`src/rtl/izh_neuron_scheduler.sv`:
```
// Time-multiplexed Izhikevich neuron scheduler: holds per-neuron v/u/I and the global
// a/b/c/d/p, sweeps every neuron through one shared datapath per step, applies the spike reset.
module izh_neuron_scheduler #(
    parameter int N_NEURONS = 8,
    parameter int IDX_W     = 3
) (
    input  logic             CLOCK_50,
    input  logic             reset,
    input  logic             step_tick,
    output logic             busy,
    output logic             step_overrun,
    input  logic             cfg_we,
    input  logic [2:0]       cfg_sel,
    input  logic [IDX_W-1:0] cfg_idx,
    input  logic [17:0]      cfg_data,
    output logic             cfg_err,
    output logic             dp_req,
    output logic [17:0]      dp_v,
    output logic [17:0]      dp_u,
    output logic [17:0]      dp_I,
    output logic [17:0]      dp_a,
    output logic [17:0]      dp_b,
    input  logic             dp_ack,
    input  logic [17:0]      dp_vnew,
    input  logic [17:0]      dp_unew,
    output logic             spike_valid,
    output logic [IDX_W-1:0] spike_idx
);

    localparam logic [17:0] LP_V0 = 18'h3599A;
    localparam logic [17:0] LP_U0 = 18'h03333;
    localparam logic [17:0] LP_I0 = 18'h02666;
    localparam logic [17:0] LP_A0 = 18'h0051F;
    localparam logic [17:0] LP_B0 = 18'h03333;
    localparam logic [17:0] LP_C0 = 18'h38000;
    localparam logic [17:0] LP_D0 = 18'h0051F;
    localparam logic [17:0] LP_P0 = 18'h04CCD;

    // One extra bit so N_NEURONS itself is representable for the range check.
    localparam logic [IDX_W:0]   LP_N    = (IDX_W+1)'(N_NEURONS);
    localparam logic [IDX_W-1:0] LP_LAST = IDX_W'(N_NEURONS - 1);

    typedef enum logic [1:0] {S_IDLE, S_ISSUE, S_WAIT, S_WRITE} state_t;

    state_t             r_state;
    state_t             w_next;
    logic [IDX_W-1:0]   r_idx;
    logic signed [17:0] r_v [N_NEURONS];
    logic signed [17:0] r_u [N_NEURONS];
    logic signed [17:0] r_I [N_NEURONS];
    logic signed [17:0] r_a, r_b, r_c, r_d, r_p;
    logic signed [17:0] r_vnew, r_unew;

    logic               w_busy;
    logic               w_in_req;
    logic               w_idx_ok;
    logic               w_cfg_ok;
    logic               w_last;
    logic               w_spike;
    logic signed [17:0] w_cur_v, w_cur_u, w_cur_I;
    logic signed [18:0] w_usum;
    logic signed [17:0] w_usat;

    assign w_busy   = (r_state != S_IDLE);
    assign w_in_req = (r_state == S_ISSUE) || (r_state == S_WAIT);
    assign w_idx_ok = ({1'b0, cfg_idx} < LP_N);
    assign w_cfg_ok = cfg_we && !w_busy && w_idx_ok;
    assign w_last   = (r_idx == LP_LAST);

    assign w_cur_v = r_v[r_idx];
    assign w_cur_u = r_u[r_idx];
    assign w_cur_I = r_I[r_idx];

    // Spike decision looks at the pre-update v held in the state array.
    assign w_spike = (r_state == S_WRITE) && (w_cur_v > r_p);

    assign w_usum = {w_cur_u[17], w_cur_u} + {r_d[17], r_d};
    always_comb begin
        w_usat = w_usum[17:0];
        if (w_usum[18] != w_usum[17])
            w_usat = w_usum[18] ? 18'sh20000 : 18'sh1FFFF;
    end

    always_comb begin
        w_next = r_state;
        case (r_state)
            S_IDLE:  if (step_tick) w_next = S_ISSUE;
            S_ISSUE: w_next = dp_ack ? S_WRITE : S_WAIT;
            S_WAIT:  if (dp_ack) w_next = S_WRITE;
            S_WRITE: w_next = w_last ? S_IDLE : S_ISSUE;
            default: w_next = S_IDLE;
        endcase
    end

    assign busy         = !reset && w_busy;
    assign step_overrun = !reset && step_tick && w_busy;
    assign cfg_err      = !reset && cfg_we && (w_busy || !w_idx_ok);
    assign dp_req       = !reset && w_in_req;
    assign dp_v         = dp_req ? w_cur_v : 18'h0;
    assign dp_u         = dp_req ? w_cur_u : 18'h0;
    assign dp_I         = dp_req ? w_cur_I : 18'h0;
    assign dp_a         = dp_req ? r_a : 18'h0;
    assign dp_b         = dp_req ? r_b : 18'h0;
    assign spike_valid  = !reset && w_spike;
    assign spike_idx    = spike_valid ? r_idx : '0;

    always_ff @(posedge CLOCK_50 or posedge reset) begin
        if (reset) begin
            r_state <= S_IDLE;
            r_idx   <= '0;
            r_vnew  <= '0;
            r_unew  <= '0;
            r_a     <= LP_A0;
            r_b     <= LP_B0;
            r_c     <= LP_C0;
            r_d     <= LP_D0;
            r_p     <= LP_P0;
            for (int i = 0; i < N_NEURONS; i++) begin
                r_v[i] <= LP_V0;
                r_u[i] <= LP_U0;
                r_I[i] <= LP_I0;
            end
        end else begin
            r_state <= w_next;

            if (r_state == S_IDLE && step_tick)
                r_idx <= '0;
            else if (r_state == S_WRITE && !w_last)
                r_idx <= r_idx + 1'b1;

            if (w_in_req && dp_ack) begin
                r_vnew <= dp_vnew;
                r_unew <= dp_unew;
            end

            if (r_state == S_WRITE) begin
                if (w_spike) begin
                    r_v[r_idx] <= r_c;
                    r_u[r_idx] <= w_usat;
                end else begin
                    r_v[r_idx] <= r_vnew;
                    r_u[r_idx] <= r_unew;
                end
            end

            // Config writes are only accepted in IDLE, so they never collide with WRITE.
            if (w_cfg_ok) begin
                case (cfg_sel)
                    3'd0: r_a <= cfg_data;
                    3'd1: r_b <= cfg_data;
                    3'd2: r_c <= cfg_data;
                    3'd3: r_d <= cfg_data;
                    3'd4: r_p <= cfg_data;
                    3'd5: r_I[cfg_idx] <= cfg_data;
                    3'd6: r_v[cfg_idx] <= cfg_data;
                    default: r_u[cfg_idx] <= cfg_data;
                endcase
            end
        end
    end

endmodule
```
`config.mk`:
```
export PLATFORM = ihp-sg13g2
export DESIGN_NAME = izh_neuron_scheduler
export DESIGN_NICKNAME = d
export VERILOG_FILES = /design/src/rtl/izh_neuron_scheduler.sv
export SDC_FILE = /design/constraint.sdc
export NUM_CORES = 2
export LEC_CHECK = 0
export BUFFER_PORTS_ARGS = -buffer_cell sg13g2_buf_1
export CAP_MARGIN = 20
export CORE_MARGIN = 25
export CORE_UTILIZATION = 55
export CTS_CLUSTER_DIAMETER = 120
export DETAILED_ROUTE_END_ITERATION = 8
export PLACE_DENSITY = 0.75
export RECOVER_POWER = 50
export SLEW_MARGIN = 30
export SYNTH_ARGS = -nofsm -noshare
export SYNTH_HDL_FRONTEND = slang
export SYNTH_SLANG_ARGS = --single-unit
```
`constraint.sdc`:
```
create_clock -name CLOCK_50 -period 30.4 [get_ports CLOCK_50]
set_input_delay 6.08 -clock CLOCK_50 [delete_from_list [all_inputs] [get_ports CLOCK_50]]
set_output_delay 6.08 -clock CLOCK_50 [all_outputs]
set_load 0.01 [all_outputs]
```
-- Word level (Yosys, flattened, before mapping)
Cells that the tools add are included.
- register bits after elaboration: 563
- latch bits: 0
- bits in writable memories: 0
- bits in read-only memories: 0
- input port bits: 65
- logic and storage cells: 128
- memories kept: 0
- add/sub/neg operators: 2
- multipliers: 0
- div/mod/pow operators: 0
- $lt $le $gt $ge: 5
- equality and inequality tests: 13
- shift operators: 0
- muxes and demuxes: 43
- bitwise logic cells: 2
- reduce and logical (&&, ||, !) cells: 30
- operator list (cell ; number):
    $mux W144 ; 8
    $bwmux W144 ; 7
    $mux W18 ; 15
    $bmux W18 S3 ; 3
    $demux W18 S3 ; 2
    $add A18 B18 Y19 ; 1
    $gt A18 B18 Y1 ; 1
    $logic_and A1 B1 Y1 ; 14
    $reduce_and A2 Y1 ; 7
    $eq A3 B3 Y1 const B ; 4
    $mux W3 ; 3
    $ge A4 B4 Y1 const B ; 2
    $lt A4 B1 Y1 const B ; 2
    $not A3 Y4 ; 2
    $pmux W2 S4 ; 1
    $reduce_or A7 Y1 ; 1
    $eq A3 B2 Y1 const B ; 2
    $eq A2 B2 Y1 const B ; 2
    $mux W2 ; 2
    $ne A2 B2 Y1 const B ; 2
    $reduce_bool A2 Y1 ; 2
    $add A3 B1 Y3 const B ; 1
    $eq A3 B1 Y1 const B ; 1
    $logic_not A1 Y1 ; 3
    other kinds (6) ; 7

-- Logic depth before layout (Yosys ltp)
- depth in word-level cells: 13
- mapped depth: 24
- mapped depth without buffers: 13

-- Worst setup path after synthesis
Ideal clock, no wire load.
- path type: input -> output
- start: in reset
- end: out dp_a[12]
- arrival time: 15494 ps
- data required time: 24320 ps
- path slack: 8826 ps
- stages: 8
- cell sequence: buf_1 inv_1 nand2_1 buf_1 inv_1 buf_1 buf_1 and2_1
- word-level cells in the longest chain between the ends: 3
- RTL lines (item ; line ; text):
    start: declaration ; 8 ; input logic reset,
    $logic_not A1 Y1 (no line) ; n/a ;
    $logic_and A1 B1 Y1 ; 98 ; assign dp_req = !reset && w_in_req;
    $mux W18 ; 102 ; assign dp_a = dp_req ? r_a : 18'h0;
    end: declaration ; 21 ; output logic [17:0] dp_a,
No other way between the ends.

-- Worst setup path after layout
- start: in reset
- end: out dp_v[8]
- word-level cells in the longest chain between the ends: 3
- RTL lines (item ; line ; text):
    $logic_not A1 Y1 (no line) ; n/a ;
    $logic_and A1 B1 Y1 ; 98 ;
    $mux W18 ; 99 ; assign dp_v = dp_req ? w_cur_v : 18'h0;
    end: declaration ; 18 ; output logic [17:0] dp_v,
No other way between the ends.

==> flow_summary_export.csv <==
group,metric,value,unit
global_route,grt_util_all_layers,13.21,%
sta,tns,0,ns
detailed_routing,post_drt_wl_per_cell,38.13,um
detailed_routing,viasPerCell,7.368,
sta,fin_crit_sh,46.46,%
synth,synth_xor_area_share,0.7685,%
outcome,violations,"max-fanout violations",
sta,fmax,70.81,MHz
sta,max_slew_margin,63.72,%
sta,worst_slew_pin_slew,0.9098,ns
sta,period_minus_slack,14.12,ns
detailed_routing,highest_layer,"Metal5",
sta,drv_fanout,1,
synth,synth.area.mux_share,9.133,%
worst_setup_path,required,24.32,ns
run,cap_violations,0,
worst_setup_path,max_stage_delay,0.43,ns
die,core,101700,um^2
clocking,clock_sinks,563,
final_layout,syn2layout_area_growth,8.655,%
worst_setup_path,crit_type,"primary input to output port",
global_route,grt_pass1_vias,26590,
final_layout,layout-drive-gt1-share,3.194,%
detailed_routing,wl_metal3,63650,um
placement,dp.cells,3659,
worst_setup_path,cp_slowest_cell,"inv_1",
placement,place_ws,16.25,ns
clocking,hold_buffers,0,
outcome,status,"finished, violations left",
final_layout,n_antenna_cell,0,
die,dieArea,137600,um^2
synth,synth_simple_gate_area_share,15.89,%
final_layout,finalInstanceArea,61570,um^2
global_route,grt_max_degree,17,
detailed_routing,vias,27680,
placement,gp_congestion,0.5096,
synth,synth_comb_area_leader,"compound AO/OA/AOI/OAI gates",
final_layout,mostFrequentLayoutCell,"buf_1",
power_and_ir_drop,vdd_drop_max,1.114,mV
placement,port_buffers,162,
final_layout,layout_common_cells,"buf_1, dfrbpq_1, o21ai_1, nand2_1, nor2_1",
worst_setup_path,cp-endpoint,"dp_v[8]",
clocking,cts_setup_buffers,0,
worst_setup_path,cp-end-kind,"output port",
clocking,root_buffer,"buf_16",
detailed_routing,ant_nets,0,
synth,syn_inst,3472,
synth,synth-compound-area-share,17.78,%
power_and_ir_drop,leakagePower,2.887,uW
die,die_w,371.0,um
detailed_routing,drc,0,
detailed_routing,drt-metal2-wl,69040,um
sta,fin_ws,16.28,ns
worst_setup_path,rr_worst_depth,21,
worst_setup_path,crit_start,"reset",
synth,ys.flop_type,"dfrbpq_1",
global_route,grt.overflow.total,0,
placement,placed_cell_area,57120,um^2
sta,slew_violations,0,
power_and_ir_drop,power_density,54.54,nW/um^2
sta,finalHoldViolCount,0,
sta,rsz0062_at_grt,"false",
global_route,antenna_found_initial,1,
synth,synthDistinctLibCells,38,
detailed_routing,metal4_length,9892,um
synth,ys_warn_count,1,
worst_setup_path,reg2reg_slack,25.41,ns
worst_setup_path,cpMostUsedCell,"buf_1",
clocking,clock_latency,0.34,ns
worst_setup_path,cp.arrival,8.04,ns
worst_setup_path,path_cells,"buf_1 > inv_1 > nand2_1 > inv_1 > buf_1 > buf_1 > buf_1 > and2_1 > buf_1",
synth,syn_avg_cell_area,16.32,um^2
clocking,path_clk_slew,0.02,ns
placement,detailedPlacementHpwl,109600,um
synth,mappedNetlistArea,56670,um^2
die,taps,0,
final_layout,final_nets,3814,
worst_hold_path,hold_class,"flip-flop to flip-flop",
clocking,cts_buffer_depth,3,
detailed_routing,drtIter0Drc,2168,
die,rows,84,
die,die-height,371.0,um
clocking,cts_tree,"done",
global_route,grt_pass1_wl,208600,um
die,start_util,55.74,%
synth,ys_seq_area_share,48.68,%
synth,syn-num-nets,3537,
clocking,cts_resized,0,
sta,clock-skew-final,0.01646,ns
worst_setup_path,cp-start-kind,"primary input",
synth,synth_seq_cells,563,
power_and_ir_drop,finalPower,3358,uW
clocking,cts_htree_levels,4,
final_layout,instances_no_fill,3757,
worst_setup_path,r2r-end,"r_u[39]",
detailed_routing,firstDrtPassIters,5,
worst_setup_path,crit_fanout,8,
sta,finalSetupViolations,0,
die,io_pins,163,
clocking,cts_made_buffers,88,
detailed_routing,wirelength,143300,um
worst_setup_path,r2r-start,"r_idx[2]",
-- cells in the mapped netlist (33+ instances only) --
library cell,number,area [um^2]
dfrbpq_1,563,27580
o21ai_1,496,4500
nand2_1,399,2896
buf_1,309,2243
nor2_1,302,2192
a21oi_1,277,2513
mux2_1,218,3955
a22oi_1,132,1432
nand2b_1,92,834.6
and2_1,89,807.4
a21o_1,69,876.4
buf_2,66,598.8
inv_1,62,337.5
nand3_1,55,499.0
a221oi_1,45,653.2
nor3_1,40,362.9
nor2b_1,37,335.7
buf_4,33,479.0
or2_1,33,299.4
-- per-stage QoR --
step                      hold WS, ns  utilization [%]
after detailed placement       0.2744            56.19
after floorplan                0.2604                -
after global routing           0.2944            60.57
after CTS                      0.2821            60.57
after global placement         0.2693            56.19
final                          0.2830            60.57
-- logic make-up after synthesis --
family / after synthesis
AO/OA/AOI/OAI: 1026
XOR/XNOR: 30
buffers and inverters: 497
flip-flops: 563
multiplexers: 250
AND/OR/NAND/NOR: 1106
-- state kept, by name, summed over array words and instances, names as in the netlist, 18 cells and up --
| signal | cells |
|---|---|
| r_vnew | 18 |
| r_p | 18 |
| r_b | 18 |
| r_v | 144 |
| r_d | 18 |
| r_unew | 18 |
| r_c | 18 |
| r_I | 144 |
| r_u | 144 |
| r_a | 18 |
-- layer usage --
layer | track usage, % | up-vias
Metal4 | 0.5055 | 47
Metal2 | 32.10 | 13420
Metal5 | 0.1163 | -
Metal3 | 21.22 | 1292
Metal1 | - | 12920
-- layout make-up --
class | count | area [um^2]
clock buffer | 98 | 4445
fill | 5199 | 40090
inverter | 64 | 352.0
multi-input combinational | 2412 | 24690
sequential | 563 | 27580
timing repair buffer | 620 | 4500
-- worst min path at each step --
stage | startpoint | to | slack [ns] | depth (start not counted)
2_1_floorplan | r_I[110] | r_I[110] | 0.26 | 2
3_3_place_gp | r_I[78] | r_I[78] | 0.27 | 2
3_5_place_dp | r_I[78] | r_I[78] | 0.27 | 2
4_1_cts | r_I[127] | r_I[127] | 0.28 | 2
5_1_grt | r_I[93] | r_I[93] | 0.29 | 2
6_report | r_I[127] | r_I[127] | 0.28 | 2
-- critical path: cells and delay by family --
kind | cells | cell delay, ns
buf+inv | 7 | 1.44
simple gates | 2 | 0.51
-- where the power goes --
group	internal (uW)	total (uW)	switching, uW
clock	468	705	235
combinational	448	1180	733
sequential	1370	1470	101
total	2290	3360	1070
Note: power is estimated with default switching activity, not from simulation.
